<file path="src/rtl/pdp8_panel_pkg.sv">
// Shared constants, channel indices and repeat-FSM encoding for the PDP8 front-panel buttons.
package pdp8_panel_pkg;

   // Channel positions on the nBUT bus
   localparam int unsigned CH_RUN   = 0;
   localparam int unsigned CH_CLEAR = 1;
   localparam int unsigned CH_SST   = 2;

   // Default timing at 25 MHz
   localparam int unsigned DEB_10MS_25MHZ   = 250000;
   localparam int unsigned REP_DELAY_25MHZ  = 12500000;
   localparam int unsigned REP_PERIOD_25MHZ = 2500000;

   // Auto-repeat state: released, waiting for first repeat, repeating
   typedef enum logic [1:0] {
      REL   = 2'd0,
      DELAY = 2'd1,
      RPT   = 2'd2
   } rpt_state_t;

   // Counter width able to hold 0..n-1, never narrower than one bit
   function automatic int unsigned cnt_width(input int unsigned n);
      return (n < 2) ? 1 : $clog2(n);
   endfunction

   function automatic int unsigned max_u(input int unsigned a, input int unsigned b);
      return (a > b) ? a : b;
   endfunction

endpackage

</file>
<file path="src/rtl/panel_debounce_ch.sv">
// One front-panel button: synchronizer, debounce counter, press/release strobes and optional auto-repeat.
module panel_debounce_ch
   import pdp8_panel_pkg::*;
#(
   parameter int unsigned DEBOUNCE_CYCLES = DEB_10MS_25MHZ,
   parameter int unsigned REPEAT_DELAY    = REP_DELAY_25MHZ,
   parameter int unsigned REPEAT_PERIOD   = REP_PERIOD_25MHZ,
   parameter bit          REPEAT_EN       = 1'b0
) (
   input  logic clk,
   input  logic nRESET,
   input  logic nBUT,
   output logic pressed,
   output logic press_pulse,
   output logic release_pulse
);

   localparam int unsigned DW = cnt_width(DEBOUNCE_CYCLES);
   localparam int unsigned RW = cnt_width(max_u(REPEAT_DELAY, REPEAT_PERIOD));

   localparam logic [DW-1:0] DEB_LAST = DW'(DEBOUNCE_CYCLES - 1);
   localparam logic [RW-1:0] DLY_LAST = RW'(REPEAT_DELAY - 1);
   localparam logic [RW-1:0] PER_LAST = RW'(REPEAT_PERIOD - 1);

   logic          s1;
   logic          s2;
   logic          stable;
   logic [DW-1:0] dcnt;
   logic [DW-1:0] dcnt_nxt;
   rpt_state_t    state;
   rpt_state_t    state_nxt;
   logic [RW-1:0] rcnt;
   logic [RW-1:0] rcnt_nxt;

   logic raw_pressed_c;
   logic differ_c;
   logic flip_c;
   logic rise_c;
   logic fall_c;
   logic rpt_fire_c;

   // Two-flop synchronizer; resets to the released (high) level
   always_ff @(posedge clk or negedge nRESET) begin
      if (!nRESET) begin
         s1 <= 1'b1;
         s2 <= 1'b1;
      end else begin
         s1 <= nBUT;
         s2 <= s1;
      end
   end

   // Debounce: count consecutive disagreeing samples, accept the change on the last one
   always_comb begin
      raw_pressed_c = ~s2;
      differ_c      = raw_pressed_c ^ stable;
      flip_c        = differ_c && (dcnt == DEB_LAST);
      rise_c        = flip_c && !stable;
      fall_c        = flip_c && stable;
      dcnt_nxt      = '0;
      if (differ_c && !flip_c) begin
         dcnt_nxt = dcnt + DW'(1);
      end
   end

   // Auto-repeat next state; a release always wins over a pending repeat
   always_comb begin
      state_nxt  = state;
      rcnt_nxt   = rcnt;
      rpt_fire_c = 1'b0;
      case (state)
         REL: begin
            rcnt_nxt = '0;
            if (rise_c && REPEAT_EN) begin
               state_nxt = DELAY;
            end
         end
         DELAY: begin
            if (fall_c) begin
               state_nxt = REL;
               rcnt_nxt  = '0;
            end else if (rcnt == DLY_LAST) begin
               rpt_fire_c = 1'b1;
               rcnt_nxt   = '0;
               state_nxt  = RPT;
            end else begin
               rcnt_nxt = rcnt + RW'(1);
            end
         end
         RPT: begin
            if (fall_c) begin
               state_nxt = REL;
               rcnt_nxt  = '0;
            end else if (rcnt == PER_LAST) begin
               rpt_fire_c = 1'b1;
               rcnt_nxt   = '0;
            end else begin
               rcnt_nxt = rcnt + RW'(1);
            end
         end
         default: begin
            state_nxt = REL;
            rcnt_nxt  = '0;
         end
      endcase
   end

   // Repeat FSM state register
   always_ff @(posedge clk or negedge nRESET) begin
      if (!nRESET) begin
         state <= REL;
         rcnt  <= '0;
      end else begin
         state <= state_nxt;
         rcnt  <= rcnt_nxt;
      end
   end

   // Debounced level, debounce counter and the one-cycle strobes
   always_ff @(posedge clk or negedge nRESET) begin
      if (!nRESET) begin
         stable        <= 1'b0;
         dcnt          <= '0;
         press_pulse   <= 1'b0;
         release_pulse <= 1'b0;
      end else begin
         dcnt          <= dcnt_nxt;
         press_pulse   <= rise_c | rpt_fire_c;
         release_pulse <= fall_c;
         if (flip_c) begin
            stable <= ~stable;
         end
      end
   end

   assign pressed = stable;

endmodule

</file>
<file path="src/rtl/panel_switch_conditioner.sv">
// Front-panel input stage: NCH independent debounced button channels feeding the PDP8 switch inputs.
module panel_switch_conditioner
   import pdp8_panel_pkg::*;
#(
   parameter int unsigned    NCH             = 3,
   parameter int unsigned    DEBOUNCE_CYCLES = DEB_10MS_25MHZ,
   parameter logic [NCH-1:0] REPEAT_MASK     = NCH'(1 << CH_SST),
   parameter int unsigned    REPEAT_DELAY    = REP_DELAY_25MHZ,
   parameter int unsigned    REPEAT_PERIOD   = REP_PERIOD_25MHZ
) (
   input  logic           clk,
   input  logic           nRESET,
   input  logic [NCH-1:0] nBUT,
   output logic [NCH-1:0] pressed,
   output logic [NCH-1:0] press_pulse,
   output logic [NCH-1:0] release_pulse
);

   // One conditioner per button; auto-repeat enabled per channel from the mask
   for (genvar i = 0; i < NCH; i++) begin : g_ch
      panel_debounce_ch #(
         .DEBOUNCE_CYCLES (DEBOUNCE_CYCLES),
         .REPEAT_DELAY    (REPEAT_DELAY),
         .REPEAT_PERIOD   (REPEAT_PERIOD),
         .REPEAT_EN       (REPEAT_MASK[i])
      ) u_ch (
         .clk           (clk),
         .nRESET        (nRESET),
         .nBUT          (nBUT[i]),
         .pressed       (pressed[i]),
         .press_pulse   (press_pulse[i]),
         .release_pulse (release_pulse[i])
      );
   end

endmodule

</file>
<file path="config.mk">
export PLATFORM = asap7
export DESIGN_NAME = panel_switch_conditioner
export DESIGN_NICKNAME = d
export VERILOG_FILES = /design/src/rtl/pdp8_panel_pkg.sv /design/src/rtl/panel_debounce_ch.sv /design/src/rtl/panel_switch_conditioner.sv
export SDC_FILE = /design/constraint.sdc
export NUM_CORES = 1
export LEC_CHECK = 0
export BUFFER_PORTS_ARGS = -buffer_cell BUFx2_ASAP7_75t_R
export CAP_MARGIN = 10
export CORE_ASPECT_RATIO = 1.5
export CORE_MARGIN = 1.2
export CORE_UTILIZATION = 24
export CORNER = BC
export DETAILED_ROUTE_END_ITERATION = 16
export PLACE_DENSITY_LB_ADDON = 0.12
export SYNTH_ARGS = -nofsm -noshare
export SYNTH_HDL_FRONTEND = slang
export SYNTH_SLANG_ARGS = --single-unit
export TNS_END_PERCENT = 20
</file>
<file path="constraint.sdc">
# times in ps, capacitances in fF
create_clock -name clk -period 280 [get_ports clk]
set_input_delay 56 -clock clk [delete_from_list [all_inputs] [get_ports clk]]
set_output_delay 56 -clock clk [all_outputs]
set_load 0.5 [all_outputs]
</file>
==> results.sh, run 1 <==
export IMPL_cp_top_family="simple AND/OR/NAND/NOR gates"
export IMPL_hp_class="in -> reg"
export IMPL_clock_sinks=95
export IMPL_endpoint_kind="register"
export IMPL_synth_largest_area_cell="DFFASRHQNx1"
export IMPL_fin_setup_tns_ps=0
export IMPL_rows=75
export IMPL_path_buf_inv=1
export IMPL_path_cells="OR5x1 > OR5x1 > OA211x2 > OA21x2 > BUFx6f > AND3x2"
export IMPL_clk_pin_slew_worst_paths_ps=22
export IMPL_postCtsSetupBuffers=0
export IMPL_antennaDiodeCount=0
export IMPL_period_share=0.896
export IMPL_power_leakage_uw=0.0347
export IMPL_first_global_vias=4096
export IMPL_utilization=0.286
export IMPL_worstPathArrival_ps=299
export IMPL_grt_overflow=0
export IMPL_htreeDepth=3
export IMPL_startpoint_type="register"
export IMPL_grt_usage=0.0430
export IMPL_ys_seq_elements=95
export IMPL_io_buffers=13
export IMPL_drive_gt1_frac=0.244
export IMPL_drt_iter0_markers=74
export IMPL_die_h_um=23.0
export IMPL_drt_wl_total_mm=1.24
export IMPL_final_nets=544
export IMPL_cts_root_buf="BUFx4"
export IMPL_syn_to_final_growth_pct=16.9
export IMPL_p_per_area_nw_per_um2=8800
export IMPL_avgViaCountPerCell=6.01
export IMPL_numCtsBuffers=9
export IMPL_synth_top_cell_area_share=0.531
export IMPL_fmax_mhz=3990
export IMPL_yosysWarnings=1
export IMPL_drcViolationCount=0
export IMPL_synth_avg_cell_area_um2=0.161
export IMPL_status="finished clean"
export IMPL_ios=14
export IMPL_criticalPathCategory="reg -> reg"
export IMPL_drv_slew=0
export IMPL_die_w_um=16.1
export IMPL_cp_slowest_stage_delay_ps=55
export IMPL_wire_per_inst_um=1.78
export IMPL_critical_path_required_ps=328
export IMPL_cts_resized_gates=0
export IMPL_setup_viol=0
export IMPL_syn_area_um2=67.8
export IMPL_synth_most_common_cell="DFFASRHQNx1"
export IMPL_hold_viol=0
export IMPL_cp_slowest_cell="DFFASRHQNx1"
export IMPL_cap_violations=0
export IMPL_first_pass_iters=4
export IMPL_cts_tree="built"
export IMPL_ys_flop_type="DFFASRHQNx1"
export IMPL_dp_hpwl_um=867
export IMPL_synth_distinct_cells=28
export IMPL_ctsHoldBuffers=3
export IMPL_grt_max_degree=32
export IMPL_critPathMaxFanout=15
export IMPL_vias=4174
export IMPL_clock_skew_ps=3.63
export IMPL_dieArea_um2=371
export IMPL_grt_pass1_wl_mm=2.03
export IMPL_crit_top_cell="OR5x1"
export IMPL_gp_congestion=0.536
export IMPL_grt_setup_unrepaired="false"
export IMPL_worstMarginPinSlew_ps=111
export IMPL_fill_cells=1304
export IMPL_cts_path_max_buffers=2
export IMPL_fin_crit_ps=251
export IMPL_synth_commonest_cells="DFFASRHQNx1, AND3x1, NAND2x1"
export IMPL_synth_area_leaders="DFFASRHQNx1, AND3x1, NAND2x1"
export IMPL_yosysSeqAreaShare=0.531
export IMPL_netlist_instances=422
export IMPL_ir_worst_vdd_mv=2.58
export IMPL_relSlewSlack=0.653
export IMPL_ys_async_sr_fraction=1.00
export IMPL_r2r_start="g_ch[2].u_ch.rcnt[1]$_DFF_PN0_"
export IMPL_critPathLaunch="g_ch[2].u_ch.rcnt[1]$_DFF_PN0_"
export IMPL_start_util=0.245
export IMPL_ant_nets=0
export IMPL_core_area_um2=277
export IMPL_worstHoldStart="nBUT[2]"
export IMPL_clock_latency_ps=51
registers in the layout, summed over array words and instances, names as in the netlist:
register                 cells
g_ch.u_ch.dcnt              54
g_ch.u_ch.press_pulse        3
g_ch.u_ch.pressed            3
g_ch.u_ch.rcnt              24
g_ch.u_ch.release_pulse      3
g_ch.u_ch.s1                 3
g_ch.u_ch.s2                 3
g_ch.u_ch.state              2
power breakdown:
group          internal, uW  switching, uW  total, uW  leakage [uW]
clock                   172            181        352       0.00170
combinational          13.1           31.7       44.8        0.0234
sequential              294           6.57        300       0.00962
total                   479            219        697        0.0347
final timing paths:
| check | to | slack [ps] | depth (start not counted) |
|---|---|---|---|
| worst max-delay path | g_ch[2].u_ch.rcnt[4]$_DFF_PN0_ | 29 | 6 |
| worst min-delay path | g_ch[2].u_ch.s1$_DFF_PN1_ | 13 | 2 |
| worst max register to register | g_ch[2].u_ch.rcnt[4]$_DFF_PN0_ | 29 | 6 |
| worst min register to register | g_ch[2].u_ch.s2$_DFF_PN1_ | 30 | 1 |
| max in group asynchronous | g_ch[0].u_ch.dcnt[11]$_DFF_PN0_ | 176 | 2 |
| min in group asynchronous | g_ch[2].u_ch.dcnt[14]$_DFF_PN0_ | 18 | 1 |
metal layers:
layer | global-route usage | vias to the layer above | routed length, um
M7 | 0 | - | 0
M6 | 0 | 0 | 0
M5 | 0.0195 | 0 | 37
M4 | 0.0119 | 14 | 42
M3 | 0.0908 | 90 | 672
M2 | 0.0870 | 2479 | 485
M1 | - | 1591 | -
stage by stage:
| step | power, uW | std cells | hold WS (ps) | worst slack [ps] | instance area, um2 |
|---|---|---|---|---|---|
| final | 697 | 694 | 13.3 | 29.2 | 79.3 |
| after global routing | 730 | 694 | 7.57 | 21.5 | 79.3 |
| after CTS | 712 | 694 | 9.16 | 28.8 | 79.3 |
| after detailed placement | 354 | 675 | 31.6 | 31.4 | 77.0 |
| after global placement | 354 | 675 | 31.6 | 33.8 | 77.0 |
| after floorplan | 339 | 516 | 30.2 | 36.5 | 71.9 |
logic make-up after synthesis:
kind of cell / count (synthesis) / share of synthesized area
DFF: 95 / 0.531
buffers and inverters: 46 / 0.0408
and+or+nand+nor: 224 / 0.315
xor gates and xnor gates: 25 / 0.0591
other: 1 / 0.000645
AOI/OAI and AO/OA: 31 / 0.0535
layout by cell type (no fill, tap or decap), drive strengths merged:
cell type / n
OA211: 5
XNOR2: 10
OR2: 14
OA31: 1
NOR3: 1
NAND2: 42
BUF: 43
NOR2: 7
OR3: 31
AO21: 1
NAND3: 2
AOI21: 1
OA21: 4
AND4: 7
TIEHI: 95
DFFASRHQN: 95
INV: 31
OAI21: 19
OR4: 24
AND5: 1
OR5: 13
AND3: 55
AND2: 27
XOR2: 15
final cells by class:
type | count | area (um2) | area share
clock inverters | 3 | 0.248 | 0.00313
multi-input cells | 280 | 29.0 | 0.366
well taps | 150 | 4.37 | 0.0552
inverters | 28 | 1.22 | 0.0155
clock buffers | 13 | 1.79 | 0.0226
repair buffers | 30 | 2.45 | 0.0309
tie cells | 95 | 4.16 | 0.0524
flip-flops and latches | 95 | 36.0 | 0.454
(Power assumes the default switching activity.)
==> inputs of run 2 (changes only) <==
- CTS_BUF_LIST: unset -> BUFx8_ASAP7_75t_R
==> results.sh, run 2 (synthesis gave the netlist of run 1 again) <==
export IMPL_final_nets=541
export IMPL_worstMarginPinSlew_ps=110
export IMPL_power_leakage_uw=0.0346
export IMPL_io_buffers=13
export IMPL_p_per_area_nw_per_um2=8910
export IMPL_final_cells=691
export IMPL_hp_class="in -> reg"
export IMPL_drv_slew=0
export IMPL_ctsHoldBuffers=0
export IMPL_cts_root_buf="BUFx8"
export IMPL_rrSetupSlack_ps=30
export IMPL_dp_hpwl_um=867
export IMPL_grt_pass1_wl_mm=2.03
export IMPL_postCtsSetupBuffers=0
export IMPL_status="finished clean"
export IMPL_start_util=0.245
export IMPL_wire_per_inst_um=1.79
export IMPL_wl_m3_um=674
export IMPL_grt_usage=0.0429
export IMPL_clock_sinks=95
export IMPL_cts_path_max_buffers=2
export IMPL_fin_crit_ps=250
export IMPL_timing_final_ws_setup_ps=30.4
export IMPL_htreeDepth=3
export IMPL_rows=75
export IMPL_numCtsBuffers=9
export IMPL_endpoint_kind="register"
export IMPL_cts_resized_gates=0
export IMPL_die_w_um=16.1
export IMPL_period_share=0.891
export IMPL_ir_worst_vdd_mv=2.76
export IMPL_top_regs="g_ch.u_ch.dcnt: 54 flops, g_ch.u_ch.rcnt: 24 flops"
export IMPL_wl_m2_um=483
export IMPL_cap_violations=0
export IMPL_fill_cells=1300
export IMPL_antennaDiodeCount=0
export IMPL_setup_viol=0
export IMPL_fmax_mhz=4010
export IMPL_gp_congestion=0.536
export IMPL_worstHoldStart="nBUT[2]"
export IMPL_r2r_end="g_ch[2].u_ch.rcnt[5]$_DFF_PN0_"
export IMPL_hold_viol=0
export IMPL_drive_gt1_frac=0.240
export IMPL_die_h_um=23.0
export IMPL_worst_r2r_path_depth=6
export IMPL_worstPathArrival_ps=290
export IMPL_grt_max_degree=32
export IMPL_clock_latency_ps=44
export IMPL_first_pass_iters=4
export IMPL_hold_end="g_ch[2].u_ch.s1$_DFF_PN1_"
export IMPL_drt_iter0_markers=64
export IMPL_largest_register="g_ch.u_ch.dcnt"
export IMPL_seq_area_um2=36.0
export IMPL_vias=4195
export IMPL_avgViaCountPerCell=6.07
export IMPL_ant_nets=0
export IMPL_syn_to_final_growth_pct=16.7
export IMPL_ios=14
export IMPL_dieArea_um2=371
export IMPL_post_place_ws_ps=31.4
export IMPL_clock_skew_ps=3.06
export IMPL_criticalPathCategory="reg -> reg"
export IMPL_wl_m4_um=45
export IMPL_whs_path_depth=1
export IMPL_largest_reg_flops=54
export IMPL_startpoint_type="register"
export IMPL_grt_setup_unrepaired="false"
export IMPL_critical_path_required_ps=320
export IMPL_r2r_start="g_ch[2].u_ch.rcnt[1]$_DFF_PN0_"
export IMPL_multi_input_area_um2=29.0
export IMPL_drcViolationCount=0
export IMPL_placed_cells=675
export IMPL_layout_common_cells="DFFASRHQNx1, TIEHIx1, AND3x1, NAND2x1, OR3x1"
export IMPL_core_area_um2=277
export IMPL_drt_wl_total_mm=1.24
export IMPL_clk_pin_slew_worst_paths_ps=15
export IMPL_critPathMaxFanout=15
export IMPL_grt_overflow=0
export IMPL_first_global_vias=4083
export IMPL_fin_setup_tns_ps=0
export IMPL_cts_tree="built"
export IMPL_relSlewSlack=0.657
run 2: cell count changes in the layout (fill, tap and decap cells not counted):
cell,change
BUFx2,-3
BUFx4,-9
INVx2,+3
BUFx8,+9
BUFx12,-3
run 2: layout make-up:
| cell class | count | area share |
|---|---|---|
| clock buffers | 10 | 0.0221 |
| well taps | 150 | 0.0552 |
| clock inverters | 6 | 0.00534 |
| flip-flops and latches | 95 | 0.455 |
| inverters | 28 | 0.0155 |
| multi-input cells | 280 | 0.366 |
| repair buffers | 27 | 0.0282 |
| tie cells | 95 | 0.0525 |
run 2: power breakdown:
| group | total (uW) | leakage, uW | switching (uW) | internal (uW) |
|---|---|---|---|---|
| Sequential | 303 | 0.00962 | 6.56 | 296 |
| Combinational | 43.9 | 0.0232 | 31.4 | 12.4 |
| Clock | 359 | 0.00180 | 187 | 171 |
| Total | 705 | 0.0346 | 225 | 480 |
run 2: metal layers:
metal	vias up	share of wire	track usage
M3	109	0.54	0.0906
M7	-	0	0
M6	0	0	0
M5	0	0.029	0.0192
M2	2489	0.39	0.0874
M4	12	0.036	0.0119
M1	1585	-	-
run 2: metrics by stage:
step	hold slack [ps]	total power (uW)	util	area, um2
2_1_floorplan	30.2	339	-	71.9
3_3_place_gp	31.6	354	0.278	77.0
3_5_place_dp	31.6	354	0.278	77.0
4_1_cts	7.90	718	0.286	79.2
5_1_grt	5.70	737	0.286	79.2
6_report	10.4	705	0.286	79.2
run 2: worst max-delay path by stage:
stage                                         startpoint                              end  slack (ps)  cells past startpoint
after floorplan           g_ch[2].u_ch.rcnt[0]$_DFF_PN0_  g_ch[2].u_ch.rcnt[18]$_DFF_PN0_          36                      7
after global placement    g_ch[2].u_ch.rcnt[1]$_DFF_PN0_   g_ch[2].u_ch.rcnt[5]$_DFF_PN0_          34                      6
after detailed placement  g_ch[2].u_ch.rcnt[1]$_DFF_PN0_   g_ch[2].u_ch.rcnt[5]$_DFF_PN0_          31                      6
after CTS                 g_ch[2].u_ch.rcnt[1]$_DFF_PN0_   g_ch[2].u_ch.rcnt[4]$_DFF_PN0_          30                      6
after global routing      g_ch[2].u_ch.rcnt[1]$_DFF_PN0_   g_ch[2].u_ch.rcnt[4]$_DFF_PN0_          22                      6
final                     g_ch[2].u_ch.rcnt[1]$_DFF_PN0_   g_ch[2].u_ch.rcnt[5]$_DFF_PN0_          30                      6
run 2: worst max-delay path: stages (launching register included):
cell         delay [ps]
DFFASRHQNx1          53
OR5x1                45
OR5x1                45
OA211x2              26
OA21x2               33
BUFx6f               25
AND2x4               16
==> inputs of run 3 (changes only) <==
- clock period: 280 -> 205 ps (I/O delays scaled with it)
==> results.sh, run 3 (synthesis gave the netlist of run 1 again) <==
export IMPL_status="complete, but fails checks"
export IMPL_violations="negative setup slack"
export IMPL_critPathLaunch="g_ch[2].u_ch.rcnt[1]$_DFF_PN0_"
export IMPL_p_per_area_nw_per_um2=11400
export IMPL_htreeDepth=3
export IMPL_grt_overflow=0
export IMPL_rrSetupSlack_ps=-11
export IMPL_ir_worst_vdd_mv=3.15
export IMPL_gp_congestion=0.514
export IMPL_layout_common_cells="DFFASRHQNx1, TIEHIx1, BUFx3, AND3x1, NAND2x1"
export IMPL_dp_hpwl_um=972
export IMPL_wire_per_inst_um=1.67
export IMPL_whs_ps=2.53
export IMPL_path_buf_inv=1
export IMPL_cts_root_buf="BUFx8"
export IMPL_cp_slowest_cell="DFFASRHQNx1"
export IMPL_power_leakage_uw=0.0465
export IMPL_utilization=0.314
export IMPL_cts_tree="built"
export IMPL_worstMarginPinSlew_ps=67.9
export IMPL_clk_pin_slew_worst_paths_ps=13
export IMPL_final_nets=624
export IMPL_ios=14
export IMPL_clock_sinks=95
export IMPL_io_buffers=13
export IMPL_first_pass_iters=3
export IMPL_endpoint_kind="register"
export IMPL_r2r_end="g_ch[2].u_ch.rcnt[3]$_DFF_PN0_"
export IMPL_drcViolationCount=0
export IMPL_crit_top_cell="OR5x1"
export IMPL_rows=75
export IMPL_drt_iter0_markers=46
export IMPL_die_w_um=16.1
export IMPL_period_share=1.06
export IMPL_cp_top_family="simple AND/OR/NAND/NOR gates"
export IMPL_r2r_start="g_ch[2].u_ch.rcnt[1]$_DFF_PN0_"
export IMPL_startpoint_type="register"
export IMPL_critical_path_endpoint="g_ch[2].u_ch.rcnt[3]$_DFF_PN0_"
export IMPL_ant_nets=0
export IMPL_hold_viol=0
export IMPL_syn_to_final_growth_pct=28.0
export IMPL_die_h_um=23.0
export IMPL_relSlewSlack=0.788
export IMPL_grt_usage=0.0449
export IMPL_postCtsSetupBuffers=0
export IMPL_drv_slew=0
export IMPL_start_util=0.245
export IMPL_core_area_um2=277
export IMPL_criticalPathCategory="reg -> reg"
export IMPL_numCtsBuffers=9
export IMPL_fmax_mhz=4620
export IMPL_dieArea_um2=371
export IMPL_worst_path_stages=6
export IMPL_drt_wl_total_mm=1.29
export IMPL_antennaDiodeCount=0
export IMPL_largest_reg_flops=54
export IMPL_grt_setup_unrepaired="true"
export IMPL_cap_violations=0
export IMPL_clock_skew_ps=2.59
export IMPL_worst_r2r_path_depth=6
export IMPL_clock_latency_ps=43
export IMPL_p_total_uw=986
export IMPL_grt_pass1_wl_mm=2.14
export IMPL_timing_final_ws_setup_ps=-11.4
export IMPL_fin_crit_ps=216
export IMPL_vias=4484
export IMPL_avgViaCountPerCell=5.79
export IMPL_largest_register="g_ch.u_ch.dcnt"
export IMPL_setup_viol=29
export IMPL_critPathMaxFanout=8
export IMPL_first_global_vias=4393
export IMPL_top_regs="g_ch.u_ch.dcnt: 54 flops, g_ch.u_ch.rcnt: 24 flops"
export IMPL_worstPathArrival_ps=256
export IMPL_cts_path_max_buffers=2
export IMPL_critical_path_required_ps=244
export IMPL_path_cells="OR5x1 > OR5x1 > OA211x2 > OA21x2 > BUFx6f > AND2x4"
export IMPL_hp_class="in -> async"
export IMPL_cp_slowest_stage_delay_ps=43
export IMPL_drive_gt1_frac=0.341
export IMPL_grt_max_degree=20
## run 3: how the worst min path moves through the flow
stage                                          end  slack [ps]  cells past startpoint
global placement         g_ch[1].u_ch.s2$_DFF_PN1_          32                      1
floorplan                g_ch[0].u_ch.s1$_DFF_PN1_          15                      0
global route        g_ch[0].u_ch.dcnt[7]$_DFF_PN0_         0.7                      1
CTS                 g_ch[0].u_ch.dcnt[7]$_DFF_PN0_           3                      1
finish              g_ch[0].u_ch.dcnt[7]$_DFF_PN0_           3                      1
detailed placement       g_ch[2].u_ch.s2$_DFF_PN1_          32                      1
## run 3: report_power, final
part / internal [uW] / switching [uW] / leakage, uW / total, uW
Combinational: 29.5 / 50.6 / 0.0351 / 80.1
Sequential: 405 / 4.70 / 0.00962 / 409
Clock: 251 / 245 / 0.00184 / 496
## run 3: area by class of cell
type	count	area (um2)
Clock buffer	11	1.92
Tap cell	150	4.37
Clock inverter	5	0.292
Inverter	28	1.22
Timing Repair Buffer	110	9.80
Sequential cell	95	36.0
Multi-Input combinational cell	280	29.0
Fill cell	1331	190
Tie cell	95	4.16
## run 3: repair_timing
item	CTS	global route
pin swaps	14	11
setup endpoints to repair	31	44
hold buffers	3	0
resized for setup	2	3
cloned	0	1
endpoints found under the hold margin	3	0
## run 3: per-stage QoR
| stage | cell area [um2] | std cells | setup TNS, ps | worst slack [ps] |
|---|---|---|---|---|
| 2_1_floorplan | 72.0 | 516 | -713 | -36.4 |
| 3_3_place_gp | 84.2 | 754 | -204 | -10.2 |
| 3_5_place_dp | 84.2 | 754 | -232 | -11.5 |
| 4_1_cts | 86.7 | 773 | -275 | -12.8 |
| 5_1_grt | 86.8 | 774 | -436 | -16.7 |
| 6_report | 86.8 | 774 | -255 | -11.4 |
## run 3: worst reg2reg max path, stage delays in order, from the launching register on
cell         delay (ps)
DFFASRHQNx1          43
OR5x1                42
OR5x1                38
OA211x2              25
OA21x2               26
BUFx6f               21
AND2x4               18
## run 3: layer usage
| layer | vias up | GRT usage | share of wire | routed length, um |
|---|---|---|---|---|
| M1 | 1751 | - | - | - |
| M2 | 2615 | 0.0848 | 0.37 | 477 |
| M3 | 97 | 0.101 | 0.57 | 737 |
| M4 | 21 | 0.0115 | 0.032 | 42 |
| M5 | 0 | 0.0191 | 0.028 | 36 |
| M6 | 0 | 0 | 0 | 0 |
| M7 | - | 0 | 0 | 0 |
